File: config.mk
export PLATFORM = ihp-sg13g2
export DESIGN_NAME = fetch_stage
export DESIGN_NICKNAME = d
export VERILOG_FILES = /design/src/rtl/fetch_stage_pkg.sv /design/src/rtl/fetch_stage_pipe_reg_fd.sv /design/src/rtl/fetch_stage.sv
export SDC_FILE = /design/constraint.sdc
export NUM_CORES = 1
export LEC_CHECK = 0
export BUFFER_PORTS_ARGS = -buffer_cell sg13g2_buf_1
export CORE_ASPECT_RATIO = 1.2
export CORE_MARGIN = 22
export CORE_UTILIZATION = 57
export DETAILED_ROUTE_END_ITERATION = 6
export PLACE_DENSITY = 0.93
export SYNTH_ARGS = -nofsm -noshare
export SYNTH_HDL_FRONTEND = slang
export SYNTH_SLANG_ARGS = --single-unit
File: constraint.sdc
create_clock -name clk -period 4.5 [get_ports clk]
set_input_delay 0.225 -clock clk [delete_from_list [all_inputs] [get_ports clk]]
set_output_delay 0.225 -clock clk [all_outputs]
set_load 0.01 [all_outputs]
File: src/rtl/fetch_stage_pkg.sv
// Shared pipeline constants: next-PC source encodings, bubble instruction and reset PC.
package fetch_stage_pkg;

    localparam int XLEN_DEF = 32;
    localparam logic [31:0] NOP_INSTR_DEF = 32'h0000_0013;
    localparam logic [31:0] RESET_PC_DEF = 32'h0000_0000;

    typedef enum logic [1:0] {
        PC_plus4  = 2'b00,
        PC_target = 2'b01,
        PC_alu    = 2'b10,
        PC_rsvd   = 2'b11
    } pcsrc_e;

    function automatic logic isRedirect(input pcsrc_e src);
        return (src == PC_target) || (src == PC_alu);
    endfunction

endpackage

File: src/rtl/fetch_stage_pipe_reg_fd.sv
// Generic pipeline register with hold enable and synchronous clear; clear beats hold.
module pipe_reg_fd #(
    parameter int W = 32,
    parameter logic [W-1:0] CLR_VAL = '0
) (
    input  logic         clk,
    input  logic         rst,
    input  logic         en,
    input  logic         clr,
    input  logic [W-1:0] d,
    output logic [W-1:0] q
);

    // Register stage: async reset and sync clear both load the bubble value.
    always_ff @(posedge clk or posedge rst) begin
        if (rst) begin
            q <= CLR_VAL;
        end else if (clr) begin
            q <= CLR_VAL;
        end else if (en) begin
            q <= d;
        end else begin
            q <= q;
        end
    end

endmodule

File: src/rtl/fetch_stage.sv
// IF stage: PC register, next-PC selection and the IF/ID pipeline register.
module fetch_stage
    import fetch_stage_pkg::*;
#(
    parameter int XLEN = XLEN_DEF,
    parameter logic [XLEN-1:0] RESET_PC = XLEN'(RESET_PC_DEF),
    parameter logic [31:0] NOP_INSTR = NOP_INSTR_DEF
) (
    input  logic            clk,
    input  logic            rst,
    input  logic            StallF,
    input  logic            StallD,
    input  logic            FlushD,
    input  logic [1:0]      PCSrcE,
    input  logic [XLEN-1:0] PCTargetE,
    input  logic [XLEN-1:0] ALUResultE,
    input  logic [31:0]     InstrF,
    output logic [XLEN-1:0] PCF,
    output logic [31:0]     InstrD,
    output logic [XLEN-1:0] PCD,
    output logic [XLEN-1:0] PCPlus4D,
    output logic            ValidD,
    output logic            MisalignF
);

    localparam int FD_W = 1 + 32 + 2 * XLEN;
    localparam logic [FD_W-1:0] FD_CLR = {1'b0, NOP_INSTR, {XLEN{1'b0}}, {XLEN{1'b0}}};

    logic [XLEN-1:0] pcPlus4F_s;
    logic [XLEN-1:0] pcNext_s;
    logic            redirect_s;
    logic [FD_W-1:0] fdQ_s;

    // Next-PC mux; the reserved encoding falls back to sequential fetch.
    always_comb begin
        pcPlus4F_s = PCF + XLEN'(4);
        redirect_s = isRedirect(pcsrc_e'(PCSrcE));
        pcNext_s   = pcPlus4F_s;
        case (pcsrc_e'(PCSrcE))
            PC_target: pcNext_s = PCTargetE;
            PC_alu:    pcNext_s = {ALUResultE[XLEN-1:1], 1'b0};
            default:   pcNext_s = pcPlus4F_s;
        endcase
    end

    // PC register: a redirect overrides StallF so a flushed stream never stalls the target.
    always_ff @(posedge clk or posedge rst) begin
        if (rst) begin
            PCF       <= RESET_PC;
            MisalignF <= 1'b0;
        end else if (redirect_s) begin
            PCF       <= pcNext_s;
            MisalignF <= MisalignF | pcNext_s[1];
        end else if (!StallF) begin
            PCF       <= pcPlus4F_s;
            MisalignF <= MisalignF;
        end else begin
            PCF       <= PCF;
            MisalignF <= MisalignF;
        end
    end

    pipe_reg_fd #(
        .W       (FD_W),
        .CLR_VAL (FD_CLR)
    ) u_regFD (
        .clk (clk),
        .rst (rst),
        .en  (~StallD),
        .clr (FlushD),
        .d   ({1'b1, InstrF, PCF, pcPlus4F_s}),
        .q   (fdQ_s)
    );

    assign {ValidD, InstrD, PCD, PCPlus4D} = fdQ_s;

endmodule

File: ihp-sg13g2_excerpts/config.mk
# From ihp-sg13g2/config.mk (excerpt)
# A value set with ?= is a default, which the design's own settings replace.
export DONT_USE_CELLS += \
sg13g2_lgcp_1 \
sg13g2_sighold \
sg13g2_slgcp_1 \
sg13g2_dfrbp_2
export IO_PLACER_V ?= Metal2
export IO_PLACER_H ?= Metal3
export MIN_ROUTING_LAYER    ?= Metal2
export MAX_ROUTING_LAYER    ?= Metal5
File: ihp-sg13g2_excerpts/tech.lef
# From ihp-sg13g2/lef/sg13g2_tech.lef (excerpt)
LAYER Metal1
  TYPE ROUTING ;
  DIRECTION HORIZONTAL ;
  PITCH 0.42 ;
  WIDTH 0.16 ;
END Metal1
LAYER Metal2
  TYPE ROUTING ;
  DIRECTION VERTICAL ;
  PITCH 0.48 ;
  WIDTH 0.20 ;
END Metal2
LAYER Metal3
  TYPE ROUTING ;
  DIRECTION HORIZONTAL ;
  PITCH 0.42 ;
  WIDTH 0.20 ;
END Metal3
LAYER Metal4
  TYPE ROUTING ;
  DIRECTION VERTICAL ;
  PITCH 0.48 ;
  WIDTH 0.20 ;
END Metal4
LAYER Metal5
  TYPE ROUTING ;
  DIRECTION HORIZONTAL ;
  PITCH 0.42 ;
  WIDTH 0.20 ;
END Metal5
# From ihp-sg13g2/lef/sg13g2_stdcell.lef (excerpt)
SITE CoreSite
  CLASS CORE ;
  SIZE 0.48 BY 3.78 ;
END CoreSite
File: ihp-sg13g2_excerpts/setRC.tcl
# From ihp-sg13g2/setRC.tcl (excerpt)
# kohm/um and pF/um, for estimates until the routed wires are extracted.
set_layer_rc -layer Metal2 -resistance 2.53519E-03 -capacitance 1.69121E-04
set_layer_rc -layer Metal3 -resistance 1.54329E-03 -capacitance 1.82832E-04
set_layer_rc -layer Metal4 -resistance 6.31424E-04 -capacitance 1.66454E-04
set_layer_rc -layer Metal5 -resistance 6.84051E-04 -capacitance 8.57431E-05
set_wire_rc -signal -resistance 2.07259E-03 -capacitance 1.73072E-04
set_wire_rc -clock -resistance 2.48603E-03 -capacitance 1.44812E-04
File: ihp-sg13g2_excerpts/cells.lib
/* An excerpt, not the whole library; the values are those that the flow read. It holds, for a
   selection of cell families, the type with the most instances after synthesis of the first run. It
   also covers part of the worst setup path after synthesis of the first run. Some of that path's
   arcs have their delay table, in full. The other tables are samples, cut to their first index
   points. Other cells, attributes and tables are omitted. */
/* ihp-sg13g2/lib/sg13g2_stdcell_typ_1p20V_25C.lib */
library (sg13g2_stdcell_typ_1p20V_25C) {
  delay_model : table_lookup;
  capacitive_load_unit (1,pf);
  leakage_power_unit : "1pW";
  time_unit : "1ns";
  voltage_unit : "1V";
  input_threshold_pct_fall : 50;
  input_threshold_pct_rise : 50;
  nom_temperature : 25;
  nom_voltage : 1.2;
  output_threshold_pct_fall : 50;
  output_threshold_pct_rise : 50;
  slew_lower_threshold_pct_fall : 20;
  slew_lower_threshold_pct_rise : 20;
  slew_upper_threshold_pct_fall : 80;
  slew_upper_threshold_pct_rise : 80;
  operating_conditions (sg13g2_stdcell_typ_1p20V_25C) {
    process : 1;
    temperature : 25;
    voltage : 1.2;
  }
  lu_table_template (TIMING_DELAY_7x7ds1) {
    variable_1 : input_net_transition;
    variable_2 : total_output_net_capacitance;
  }
  power_lut_template (passive_POWER_7x1ds1) {
    variable_1 : input_transition_time;
  }
  cell (sg13g2_a21oi_1) {
    area : 9.072;
    cell_leakage_power : 114.477;
    pin (Y) {
      direction : "output";
      function : "!((A1*A2)+B1)";
    }
    pin (A1) {
      direction : "input";
      capacitance : 0.00301392;
    }
    pin (A2) {
      direction : "input";
      capacitance : 0.00304949;
    }
    pin (B1) {
      direction : "input";
      capacitance : 0.00287829;
    }
  }
  cell (sg13g2_buf_16) {
    area : 45.36;
    pin (X) {
      direction : "output";
      function : "A";
      timing () {
        related_pin : "A";
        timing_sense : positive_unate;
        timing_type : combinational;
        cell_rise (TIMING_DELAY_7x7ds1) {
          index_1 ("0.0186, 0.0966, 0.174, 0.3294, 0.6408, 1.263, 2.5074");
          index_2 ("0.001, 0.3744, 0.624, 1.0368, 1.728, 2.88, 4.8");
          values ( \
            "0.0559696, 0.129942, 0.174003, 0.246122, 0.366899, 0.567565, 0.901839", \
            "0.09361, 0.168776, 0.212744, 0.284899, 0.405533, 0.606663, 0.940961", \
            "0.118026, 0.195208, 0.238981, 0.311206, 0.431669, 0.632459, 0.966917", \
            "0.153532, 0.234971, 0.278392, 0.350112, 0.470125, 0.670778, 1.00496", \
            "0.20233, 0.294003, 0.336776, 0.408536, 0.527923, 0.72739, 1.06152", \
            "0.267844, 0.375442, 0.419163, 0.490642, 0.60992, 0.808407, 1.14129", \
            "0.357741, 0.487835, 0.534002, 0.609052, 0.728364, 0.926306, 1.25873" \
          );
        }
      }
    }
    pin (A) {
      direction : "input";
      capacitance : 0.0170499;
    }
  }
  cell (sg13g2_dfrbpq_1) {
    area : 48.9888;
    cell_leakage_power : 510.516;
    pin (Q) {
      direction : "output";
      function : "IQ";
    }
    pin (CLK) {
      direction : "input";
      capacitance : 0.00276968;
      internal_power () {
        rise_power (passive_POWER_7x1ds1) {
          index_1 ("0.0186, 0.0966, 0.174");
          values ( \
            "0.0110468, 0.0106605, 0.0106869" \
          );
        }
      }
    }
    pin (D) {
      direction : "input";
      capacitance : 0.00141962;
    }
    pin (RESET_B) {
      direction : "input";
      capacitance : 0.00508666;
    }
    ff (IQ,IQN) {
      clear : "RESET_B'";
      clocked_on : "CLK";
      next_state : "D";
    }
  }
  cell (sg13g2_nand2_1) {
    area : 7.2576;
    cell_leakage_power : 81.2456;
    pin (Y) {
      direction : "output";
      function : "!(A*B)";
    }
    pin (A) {
      direction : "input";
      capacitance : 0.00288593;
    }
    pin (B) {
      direction : "input";
      capacitance : 0.00297812;
    }
  }
  cell (sg13g2_nor4_1) {
    area : 10.8864;
    pin (Y) {
      direction : "output";
      function : "!(A+B+C+D)";
      timing () {
        related_pin : "A";
        timing_sense : negative_unate;
        timing_type : combinational;
        cell_rise (TIMING_DELAY_7x7ds1) {
          index_1 ("0.0186, 0.0966, 0.174, 0.3294, 0.6408, 1.263, 2.5074");
          index_2 ("0.001, 0.0234, 0.039, 0.0648, 0.108, 0.18, 0.3");
          values ( \
            "0.11587, 0.382602, 0.56597, 0.868755, 1.37557, 2.22015, 3.62772", \
            "0.141161, 0.408673, 0.592505, 0.895954, 1.40331, 2.24826, 3.6561", \
            "0.158012, 0.427982, 0.612178, 0.915749, 1.42368, 2.26837, 3.67606", \
            "0.18102, 0.462158, 0.646941, 0.950795, 1.46273, 2.30383, 3.71338", \
            "0.208862, 0.519243, 0.710474, 1.01744, 1.52613, 2.37165, 3.78028", \
            "0.236476, 0.607658, 0.814623, 1.13724, 1.65633, 2.50466, 3.91235", \
            "0.267911, 0.735866, 0.97832, 1.33281, 1.88841, 2.76148, 4.1777" \
          );
        }
      }
    }
    pin (A) {
      direction : "input";
      capacitance : 0.00298675;
    }
    pin (B) {
      direction : "input";
      capacitance : 0.003003;
    }
    pin (C) {
      direction : "input";
      capacitance : 0.00297233;
    }
    pin (D) {
      direction : "input";
      capacitance : 0.00283259;
    }
  }
  cell (sg13g2_o21ai_1) {
    area : 9.072;
    cell_leakage_power : 126.64;
    pin (Y) {
      direction : "output";
      function : "!((A1+A2)*B1)";
    }
    pin (A1) {
      direction : "input";
      capacitance : 0.00337155;
    }
    pin (A2) {
      direction : "input";
      capacitance : 0.0033406;
    }
    pin (B1) {
      direction : "input";
      capacitance : 0.00320963;
    }
  }
}
# Word-level counts from Yosys, hierarchy flattened
# Cells that the tools add are included.
word_totals:
  ff_bits: 130
op_classes:
  add_sub_neg: 1
  eq_ne: 4
  n_mux: 5
  bitwise_logic: 1
  n_reduce_logical: 1
ops:
  columns: ["cell", "n"]
  rows:
  - ["2-to-1 mux 97 bit", 2]
  - ["2-to-1 mux 32 bit", 2]
  - ["one-hot mux 32 bit (2 select lines)", 1]
  - ["adder 32 x 3 -> 32 bit (second input constant)", 1]
  - ["inequality test 2 x 1 -> 1 bit (second input constant)", 2]
  - ["equality test 2 x 1 -> 1 bit (second input constant)", 1]
  - ["equality test 2 bit (second input constant)", 1]
  - ["logical OR 1 bit", 1]
  - ["bitwise OR 1 bit", 1]

# Depth between registers and ports, before layout
# Gate-level depths: netlist of the first run.
logic_depth:
  depth_word: 3
  depth_mapped: 8

# By module
# A second synthesis of the first run with hierarchy kept.
unflattened:
  cells_unflattened: 810
  area_unflattened_um2: 13032.1
by_module_without_submodules:
  columns: ["mod", "n_inst", "cells_per_inst", "area_each_um2"]
  rows:
  - ["pipe_reg_fd", 1, 424, 7983.4]
  - ["fetch_stage", 1, 386, 5048.8]

# Least setup slack after synthesis of the first run
# Ideal clock, no wire load.
synth_path:
  path_type: "reg-to-reg"
  start: "reg PCF[7]"
  end: "reg u_regFD.q[28]"
  setup_ps: 128
  t_arrival_ps: 1309
  slack_ps: 3063
  stages_incl_launch_ff: 8
  n_path_buf: 2
  synth_period_minus_slack_ps: 1437
  cell_sequence: "dfrbpq_1 buf_16 nand4_1 or4_1 buf_4 nor4_1 xnor2_1 a21oi_1"
synth_via:
  elab_chain_cells: 3
synth_rtl:
  columns: ["item", "line", "text"]
  rows:
  - ["from (decl)", "fetch_stage.sv:18", "output logic [XLEN-1:0] PCF,"]
  - ["from (signal assigned)", "fetch_stage.sv:52", "PCF <= pcNext_s;"]
  - ["from (signal assigned)", "fetch_stage.sv:55", "PCF <= pcPlus4F_s;"]
  - ["adder 32 x 3 -> 32 bit", "fetch_stage.sv:36", "pcPlus4F_s = PCF + XLEN'(4);"]
  - ["2-to-1 mux 97 bit", "fetch_stage_pipe_reg_fd.sv:20", "end else if (en) begin"]
  - ["2-to-1 mux 97 bit", "fetch_stage_pipe_reg_fd.sv:18", "end else if (clr) begin"]
  - ["to (signal assigned)", "fetch_stage_pipe_reg_fd.sv:23", "q <= q;"]
  - ["to (decl)", "fetch_stage_pipe_reg_fd.sv:11", "output logic [W-1:0] q"]
# No other way between the ends. The select of a mux whose other input is x is not followed.
# A chain may end at the register's enable or synchronous reset.

# Worst setup path after layout of the first run
layout_path:
  start: "reg PCF[11]"
  end: "reg u_regFD.q[28]"
# Same word-level chain as after synthesis.

# The excerpt's cells in the synthesized netlist of the first run
synth_cell_usage:
  columns: ["lib_cell", "n", "total_area_um2"]
  rows:
  - ["nand2_1", 159, 1154.0]
  - ["a21oi_1", 135, 1224.7]
  - ["dfrbpq_1", 128, 6270.6]
  - ["o21ai_1", 74, 671.3]
  - ["nor4_1", 4, 43.5]
  - ["buf_16", 1, 45.4]
  - ["types not in the excerpt (24)", 297, 2780.6]
  - ["total", 798, 12190.1]

# Cell delays on the worst setup path before layout of the first run
# Ideal clock, no wire load.
synth_launch:
  path_type: "reg-to-reg"
  launch_clk_at_ns: 0.0000
synth_path_arcs:
  columns: ["lib_cell", "pins", "edges", "input_slew_ns", "output_load_pF", "cell_delay_ns"]
  rows:
  - ["dfrbpq_1", "CLK -> Q", "rise -> rise", 0.0000, 0.0273, 0.2234]
  - ["buf_16", "A -> X", "rise -> rise", 0.1189, 0.0289, 0.1063]
  - ["nand4_1", "D -> Y", "rise -> fall", 0.0259, 0.0138, 0.1876]
  - ["or4_1", "B -> X", "fall -> fall", 0.1931, 0.0036, 0.2414]
  - ["buf_4", "A -> X", "fall -> fall", 0.0451, 0.0304, 0.0957]
  - ["nor4_1", "A -> Y", "fall -> rise", 0.0385, 0.0108, 0.2397]
  - ["xnor2_1", "B -> Y", "rise -> rise", 0.2429, 0.0031, 0.1416]
  - ["a21oi_1", "A2 -> Y", "rise -> fall", 0.0924, 0.0014, 0.0730]
synth_path_end:
  t_arrival_ns: 1.3086
  required_ns: 4.3717
  slack_ns: 3.0631

==> metrics.txt, run 1 <==
RSZ-0062 raised after global routing no; fmax 517.2 MHz; Hold WS 0.03220 ns; setup violators final 0; worst-skew pair later-pin latency 0.37 ns; critical path buffer and inverter count 1; chip height 204.2 um; critical path required time 4.74 ns; syn nets 901; CTS root buf buf_8; Die ar. 36250 sq um; Final nets 1205; number of input and output port buffers inserted 231; Worst Hold Class in -> reg; Initial Util 0.5775; crit-path max cell delay 0.39 ns; layout cell share with drive strength beyond 1 0.04727; maxcap violations 0; routed wire length 34650 um; CP endpoint kind flop; Metal2 Track Usage GR 0.3340; worst-path cell chain nand4_1 -> or4_1 -> buf_1 -> nor4_1 -> xnor2_1 -> a21oi_1; Tapcells 0; total CTS buffers 49; synth-to-layout area growth 26.82%; Pwr per Cell Area 236.9 nW/um^2; Setup Buffers After CTS 0; Comb power frac 0.111; fin crit period 1.934 ns; Hold-fix buffers, CTS 0; clk_skew 0.006609 ns; average via count per standard cell 6.632; area of the multi-input gates 5097 sq um; final core occ 0.7324; gr busiest metal Metal2; Leak 0.4704 uW; Synthesis Warnings 1; Filler Cells Inserted 888; TritonCTS clock tree built; CP max stage cell nand4_1; std cell rows 42; Final Hold Viols 0; arrival time at the worst endpoint 2.17 ns; vias in the first global route 7017; number of synthesized register bits 128; wire length of the first global-routing pass 52010 um; post-route ant nets 0; CTS max path bufs 3; clock sink count 128; GRT Overall Usage 0.1284; Slew headroom 0.8347; Diodes inserted 0; Post-DP Area 13960 sq um; pin count of the biggest net entering global routing 17; IO Count 233; maximum fanout along the worst path 8; dpl ws 2.655 ns; status complete, but fails checks; P_sw 781.6 uW; DRT Pass-1 Iters 5; setup TNS 0 ns; Reg clk slew, reported paths 0.02 ns; Synth cell types 30; Period Utilization, post-route 0.4297; switching portion of total power 0.2134; DRC viols 0; DP HPWL 25430 um; storage element area 6271 sq um; failing checks fanout limit; CTS resizes 0; Reg power frac 0.483; Final WS setup 2.566 ns; WL/cell 31.50 um; CORE AREA 21110 sq um; gr ovfl total 0; H-tree Lvls 5; Die X 177.5 um; number of max-fanout violations in the final report 1; antenna violations before repair 0; GR Layer Usage Metal3 0.1903; critical path type reg -> reg; DR iter-0 viols 730; Metal4 GRT Util 0.005846; cell area after synthesis 12190 sq um; internal power 2881 uW; Slew Limit Fails 0; Max IR drop VDD 3.551 mV; final instance area 15460 sq um; vias 7295; Post-Synthesis Cells 798; register area share after synthesis 0.5144; Clock power frac 0.406; family with the most delay on the worst path simple AND/OR/NAND/NOR gates; gpl congestion 0.6015; crit start category flop; Tightest Pin Transition 0.4145 ns; Mapped Avg Cell Area 15.28 sq um
-- worst min-delay path: cells and delay by family --
family,cells,cell delay [ns]
and+or+nand+nor,1,0.03
AOI/OAI and AO/OA,1,0.05
buffers and inverters,1,0.05
-- flip-flops by register name, indices dropped and copies added, names as in the netlist --
register and count:
MisalignF 1, u_regFD.q 95, PCF 32
-- per-stage QoR --
step                      power (uW)  cells
final                           3663   1100
after global routing            3762   1100
after CTS                       3650   1100
after floorplan                 2001    798
after global placement          2144   1051
after detailed placement        2162   1051
-- path summary, 6_finish.rpt --
path | slack [ns] | endpoint | cells past startpoint | start
max | 2.57 | u_regFD.q[28]$_DFFE_PP0P_ | 6 | PCF[11]$_DFFE_PP0P_
min | 0.03 | u_regFD.q[85]$_DFFE_PP0P_ | 3 | InstrF[21]
max reg2reg | 2.57 | u_regFD.q[28]$_DFFE_PP0P_ | 6 | PCF[11]$_DFFE_PP0P_
min reg2reg | 0.28 | MisalignF$_DFFE_PP0P_ | 1 | MisalignF$_DFFE_PP0P_
max in group asynchronous | 3.34 | u_regFD.q[33]$_DFFE_PP0P_ | 6 | rst
min in group asynchronous | 0.16 | u_regFD.q[79]$_DFFE_PP0P_ | 2 | rst
-- cells in the final DEF, fill, tap and decap left out, types with 14 or more instances in the layout --
master / count
a22oi_1: 23
o21ai_1: 74
buf_16: 16
a21oi_1: 135
dfrbpq_1: 128
xnor2_1: 28
buf_1: 323
inv_1: 45
or2_1: 14
nor2_1: 22
nand2_1: 159
nand3_1: 22
buf_8: 33
-- synthesized netlist by cell type --
| master | number | share of area |
|---|---|---|
| buf_1 | 62 | 0.037 |
| a21o_1 | 12 | 0.013 |
| o21ai_1 | 74 | 0.055 |
| and3_1 | 4 | 0.0042 |
| inv_1 | 45 | 0.020 |
| nor3_1 | 12 | 0.0089 |
| or2_1 | 14 | 0.010 |
| xnor2_1 | 28 | 0.033 |
| a22oi_1 | 23 | 0.020 |
| nand2b_1 | 8 | 0.0060 |
| buf_2 | 5 | 0.0037 |
| xor2_1 | 3 | 0.0036 |
| or3_1 | 1 | 0.0010 |
| and2_1 | 4 | 0.0030 |
| nand3_1 | 22 | 0.016 |
| nor2_1 | 22 | 0.013 |
| a221oi_1 | 3 | 0.0036 |
| buf_8 | 1 | 0.0019 |
| nand2_1 | 159 | 0.095 |
| nor4_2 | 3 | 0.0054 |
| or4_1 | 1 | 0.0012 |
| buf_4 | 1 | 0.0012 |
| nand4_1 | 12 | 0.011 |
| nor2b_1 | 7 | 0.0052 |
| a21oi_1 | 135 | 0.10 |
| nor4_1 | 4 | 0.0036 |
| buf_16 | 1 | 0.0037 |
| dfrbpq_1 | 128 | 0.51 |
| mux2_1 | 2 | 0.0030 |
| and4_1 | 2 | 0.0024 |
-- kinds of logic after synthesis --
group	after synthesis	synth area share
muxes	2	0.002977
and+or+nand+nor	275	0.1861
buffers and inverters	115	0.06757
AOI/OAI and AO/OA	247	0.1921
xor gates and xnor gates	31	0.03691
DFF	128	0.5144
-- layout make-up --
type | instances | area share
flip-flops and latches | 128 | 0.4056
multi-input cells | 555 | 0.3297
repair buffers | 323 | 0.1516
clock buffers | 49 | 0.09729
inverters | 45 | 0.01584
-- layer usage --
metal   routed length (um)  share of wire
Metal2               16980           0.49
Metal3               15040           0.43
Metal4                2539          0.073
Metal5                  89         0.0026
-- power groups by stage --
| stage | Sequential, uW | Clock [uW] | Combinational (uW) |
|---|---|---|---|
| after floorplan | 1780 | 0 | 223 |
| after global placement | 1770 | 0 | 376 |
| after detailed placement | 1770 | 0 | 388 |
| after CTS | 1770 | 1480 | 404 |
| after global routing | 1780 | 1540 | 445 |
| final | 1770 | 1490 | 407 |
No activity file was read; power rests on OpenSTA's default activity.
==> run 2, diff against run 1 <==
--- a/config.mk
+++ b/config.mk
@@ -8,9 +8,9 @@
 export BUFFER_PORTS_ARGS = -buffer_cell sg13g2_buf_1
 export CORE_ASPECT_RATIO = 1.2
 export CORE_MARGIN = 22
-export CORE_UTILIZATION = 57
+export CORE_UTILIZATION = 53
 export DETAILED_ROUTE_END_ITERATION = 6
-export PLACE_DENSITY = 0.93
+export PLACE_DENSITY = 0.88
 export SYNTH_ARGS = -nofsm -noshare
 export SYNTH_HDL_FRONTEND = slang
 export SYNTH_SLANG_ARGS = --single-unit
==> constraint.sdc (replaced) <==
create_clock -name clk -period 2 [get_ports clk]
set_input_delay 0.1 -clock clk [delete_from_list [all_inputs] [get_ports clk]]
set_output_delay 0.1 -clock clk [all_outputs]
set_load 0.01 [all_outputs]
==> metrics.txt, run 2 (same netlist as run 1, synthesis figures left out) <==
number of input and output port buffers inserted 231; vias 7458; Final nets 1270; most used cells in the layout excluding fill and tap cells 327 x buf_1, 159 x nand2_1, 135 x a21oi_1; setup violators final 0; Hold WS 0.01988 ns; Worst Setup SP PCF[11]$_DFFE_PP0P_; GRT Overall Usage 0.1265; Slew headroom 0.8293; Worst Hold Class in -> reg; r2r setup slk 0.24 ns; setup TNS 0 ns; vias in the first global route 7170; chip height 210.1 um; most flop-heavy register u_regFD.q; std cell rows 43; DRC viols 0; WL/cell 31.27 um; clk_skew 0.007904 ns; DRT Pass-1 Iters 5; antenna violations before repair 0; Leak 0.5131 uW; post-route ant nets 0; routed wire length 36430 um; average via count per standard cell 6.402; fmax 567.7 MHz; Initial Util 0.5426; Reg clk slew, reported paths 0.02 ns; DR iter-0 viols 595; CP endpoint u_regFD.q[26]$_DFFE_PP0P_; CORE AREA 22470 sq um; crit start category flop; pin count of the biggest net entering global routing 17; DP HPWL 25680 um; clock sink count 128; status complete, but fails checks; worst-path cell chain nand4_1 -> or4_1 -> buf_1 -> nor4_1 -> xnor2_1 -> a21oi_1; failing checks fanout limit; maxcap violations 0; max reg flops 95; CTS root buf buf_8; worst-skew pair later-pin latency 0.36 ns; gr ovfl total 0; reg2reg end u_regFD.q[26]$_DFFE_PP0P_; Diodes inserted 0; Tapcells 0; gpl congestion 0.6096; commonest non-fill, non-tap cell in the layout buf_1; Max IR drop VDD 5.189 mV; Worst R2R Start PCF[11]$_DFFE_PP0P_; arrival time at the worst endpoint 1.99 ns; CP endpoint kind flop; Final Hold Viols 0; total CTS buffers 49; biggest regs u_regFD.q (95), PCF (32), MisalignF (1); CP max stage cell or4_1; Pwr per Cell Area 503.6 nW/um^2; CTS max path bufs 3; maximum fanout along the worst path 8; H-tree Lvls 5; TritonCTS clock tree built; layout cell share with drive strength beyond 1 0.04721; wire length of the first global-routing pass 54580 um; Tightest Pin Transition 0.4281 ns; Setup Buffers After CTS 0; critical path required time 2.23 ns; critical path type reg -> reg; Period Utilization, post-route 0.8807; fin crit period 1.761 ns; r2r worst-path depth 6; number of max-fanout violations in the final report 1; RSZ-0062 raised after global routing no; synth-to-layout area growth 35.12%; Die X 182.5 um; crit-path max cell delay 0.33 ns; IO Count 233; Die ar. 38340 sq um; Slew Limit Fails 0
==> run 2: how the worst min path moves through the flow <==
stage	from	slack (ns)	depth (start not counted)	endpoint
after floorplan	InstrF[2]	0.21	2	u_regFD.q[66]$_DFFE_PP0P_
after global placement	InstrF[22]	0.27	3	u_regFD.q[86]$_DFFE_PP0P_
after detailed placement	InstrF[27]	0.28	3	u_regFD.q[91]$_DFFE_PP0P_
after CTS	PCTargetE[29]	0.002	3	PCF[29]$_DFFE_PP0P_
after global routing	FlushD	0.02	2	u_regFD.q[90]$_DFFE_PP0P_
final	FlushD	0.02	2	u_regFD.q[90]$_DFFE_PP0P_
==> run 2: repair_timing <==
| item | CTS | global route |
|---|---|---|
| hold endpoints to repair | 47 | 0 |
| gates resized for setup | 0 | 0 |
| hold buffers | 59 | 0 |
==> run 2: worst max-delay path, delay by kind of cell, from the launching register on <==
family                 cells  cell delay (ns)
buffers and inverters      1             0.16
flip-flops                 1             0.28
XOR/XNOR                   1             0.16
AO/OA/AOI/OAI              1             0.10
AND/OR/NAND/NOR            3             0.93
==> run 2: layout make-up <==
class | instances | area (sq um)
sequential | 128 | 6271
fill | 931 | 5997
multi-input combinational | 555 | 5097
timing repair buffer | 388 | 3355
clock buffer | 49 | 1504
inverter | 45 | 246.8
==> run 2: where the power goes <==
group | switching (uW) | internal [uW]
logic | 594 | 396
clock network | 963 | 2370
registers | 187 | 3790
total | 1740 | 6550
==> run 2: per-layer routing <==
metal / vias up / GRT usage / routed length (um)
Metal4: 9 / 0.004551 / 2146
Metal3: 379 / 0.1864 / 15730
Metal1: 3544 / - / -
Metal5: - / 0 / 30
Metal2: 3526 / 0.3323 / 18530
==> run 2: stage by stage <==
stage               utilization  setup slack, ns  cell area (sq um)  std cells  power (uW)
floorplan                     -           0.5631              12190        798        4486
global placement         0.6233           0.3999              14010       1057        4837
detailed placement       0.6233           0.3133              14010       1057        4875
CTS                      0.7331           0.2776              16470       1165        8261
global route             0.7331           0.1025              16470       1165        8536
finish                   0.7331           0.2385              16470       1165        8295
==> run 3, diff against run 2 <==
--- a/config.mk
+++ b/config.mk
@@ -8,9 +8,10 @@
 export BUFFER_PORTS_ARGS = -buffer_cell sg13g2_buf_1
 export CORE_ASPECT_RATIO = 1.2
 export CORE_MARGIN = 22
-export CORE_UTILIZATION = 53
+export CORE_UTILIZATION = 50
 export DETAILED_ROUTE_END_ITERATION = 6
-export PLACE_DENSITY = 0.88
+export PLACE_DENSITY = 0.83
 export SYNTH_ARGS = -nofsm -noshare
 export SYNTH_HDL_FRONTEND = slang
+export SYNTH_HIERARCHICAL = 1
 export SYNTH_SLANG_ARGS = --single-unit
==> metrics.txt, run 3 <==
status complete, but fails checks; failing checks fanout limit; synth-to-layout area growth 28.44%; setup TNS 0 ns; Final nets 1282; chip height 220.9 um; Reg power frac 0.482; worst-path cell chain nand4_1 -> nor3_2 -> buf_1 -> nand4_1 -> xnor2_1 -> inv_1 -> nand2_1 -> a21oi_1; number of synthesized register bits 130; Worst Hold Class in -> reg; std cell rows 46; Die X 191.4 um; CTS root buf buf_8; fin crit period 1.742 ns; Initial Util 0.5103; DRC viols 0; Final WS setup 0.2575 ns; layout cell share with drive strength beyond 1 0.05004; average via count per standard cell 6.132; WL/cell 29.58 um; Slew headroom 0.8312; area share of the largest cell type after synthesis 0.4887; fmax 573.9 MHz; RSZ-0062 raised after global routing no; r2r setup slk 0.26 ns; number of max-fanout violations in the final report 1; Clock power frac 0.403; Hold WS 0.01293 ns; Synth Flop Type dfrbpq_1; Die ar. 42270 sq um; CP max stage cell nor3_2; Post-Synthesis Cells 810; crit start category flop; r2r worst-path depth 8; clk_skew 0.007740 ns; Diodes inserted 0; top post-synthesis cells by area dfrbpq_1 49%, a21oi_1 9.0%, nand2b_1 7.2%; worst-skew pair later-pin latency 0.37 ns; CP endpoint u_regFD/q[31]$_DFFE_PP0P_; maximum fanout along the worst path 8; register area share after synthesis 0.4887; Setup Buffers After CTS 0; vias 7230; CTS resizes 0; syn nets 913; clock sink count 130; DP HPWL 25930 um; synth cell count leaders 130 x dfrbpq_1, 129 x a21oi_1, 108 x nand2_1; Most common cell on crit path nand4_1; total CTS buffers 49; Synthesis Warnings 4; cell area after synthesis 13030 sq um; Period Utilization, post-route 0.8712; antenna violations before repair 0; Comb power frac 0.115; CORE AREA 25540 sq um; most flop-heavy register u_regFD/q; dpl ws 0.3173 ns; gr ovfl total 0; Tightest Pin Transition 0.4234 ns; Max IR drop VDD 7.185 mV; H-tree Lvls 5; most used cells in the layout excluding fill and tap cells 331 x buf_1, 130 x dfrbpq_1, 129 x a21oi_1; P_sw 1717 uW; commonest non-fill, non-tap cell in the layout buf_1; DR iter-0 viols 519; setup violators final 0; Worst R2R Start PCF[2]$_DFFE_PP0P_; gpl congestion 0.6046; maxcap violations 0; post-route ant nets 0; final core occ 0.6554; switching portion of total power 0.2064; critical path type reg -> reg; crit-path max cell delay 0.33 ns; most frequent cell after synthesis dfrbpq_1; max reg flops 97; Slew Limit Fails 0; number of input and output port buffers inserted 231; Hold-fix buffers, CTS 43; Tapcells 0; wire length of the first global-routing pass 52500 um; biggest regs u_regFD/q (97), PCF (32), MisalignF (1); reg2reg end u_regFD/q[31]$_DFFE_PP0P_; vias in the first global route 7120; internal power 6603 uW; pin count of the biggest net entering global routing 17; Worst Setup SP PCF[2]$_DFFE_PP0P_; TritonCTS clock tree built; Yosys top cell by area dfrbpq_1; Synth cell types 32; DRT Pass-1 Iters 5; Tot Pwr 8321 uW; Reg clk slew, reported paths 0.03 ns; critical path required time 2.24 ns; CP endpoint kind flop; CTS max path bufs 3; routed wire length 34880 um; Mapped Avg Cell Area 16.09 sq um; Pwr per Cell Area 497.1 nW/um^2; arrival time at the worst endpoint 1.98 ns; IO Count 233; Leak 0.6715 uW; Final Hold Viols 0; GRT Overall Usage 0.1100
## run 3: changes by cell type in the layout (fill, tap and decap cells not counted), sizes merged, moves of 4 or more
cell / delta
nand2b: +96
nand2: -51
mux2: +5
o21ai: -11
a21oi: -6
buf: +6
dlygate4sd3: -15
inv: -5
and2: +4
a22oi: -4
nor2: -6
## run 3: routing by layer
metal,GRT usage,vias up,wire [um]
Metal5,0,-,108
Metal4,0.005322,9,1539
Metal1,-,3579,-
Metal2,0.2817,3400,17710
Metal3,0.1669,242,15520
## run 3: through the flow
stage | cells | cell area (sq um)
final | 1179 | 16740
after global routing | 1179 | 16740
after CTS | 1178 | 16720
after detailed placement | 1084 | 14510
after global placement | 1084 | 14510
after floorplan | 810 | 13030
## run 3: power by group through the flow
stage                     registers, uW  clock network (uW)  logic, uW
after global routing               4040                3500       1060
after floorplan                    4030                   0        523
after CTS                          4000                3350        951
after detailed placement           4030                   0        888
final                              4010                3360        956
after global placement             4010                   0        868
## run 3: layout make-up
cell class	count	area [sq um]
Fill cell	1247	8800
Sequential cell	130	6369
Multi-Input combinational cell	580	5485
Timing Repair Buffer	379	3157
Clock buffer	49	1504
Inverter	38	206.8
Clock inverter	2	10.89
Tie cell	1	7.258
## run 3: worst min path at each step
stage,start,end,depth (start not counted)
global placement,InstrF[20],u_regFD/q[84]$_DFFE_PP0P_,3
detailed placement,InstrF[2],u_regFD/q[66]$_DFFE_PP0P_,3
floorplan,InstrF[2],u_regFD/q[66]$_DFFE_PP0P_,2
global route,PCTargetE[1],PCF[1]$_DFFE_PP0P_,4
finish,ALUResultE[3],PCF[3]$_DFFE_PP0P_,3
CTS,ALUResultE[1],PCF[1]$_DFFE_PP0P_,4
## run 3: kinds of logic (layout without fill, tap and decap cells)
kind of cell | count (synthesis) | count (layout) | synth area share
AOI/OAI and AO/OA | 228 | 228 | 0.1666
xor gates and xnor gates | 30 | 30 | 0.03341
buffers and inverters | 99 | 468 | 0.08994
DFF | 130 | 130 | 0.4887
muxes | 7 | 7 | 0.009746
other | 1 | 1 | 0.0005569
and+or+nand+nor | 315 | 315 | 0.2111
## run 3: worst max-delay path, delay by kind of cell (launching register included)
kind | cells | cell delay (ns)
XOR/XNOR | 1 | 0.15
AND/OR/NAND/NOR | 4 | 0.86
buffers and inverters | 2 | 0.27
AO/OA/AOI/OAI | 1 | 0.06
flip-flops | 1 | 0.28
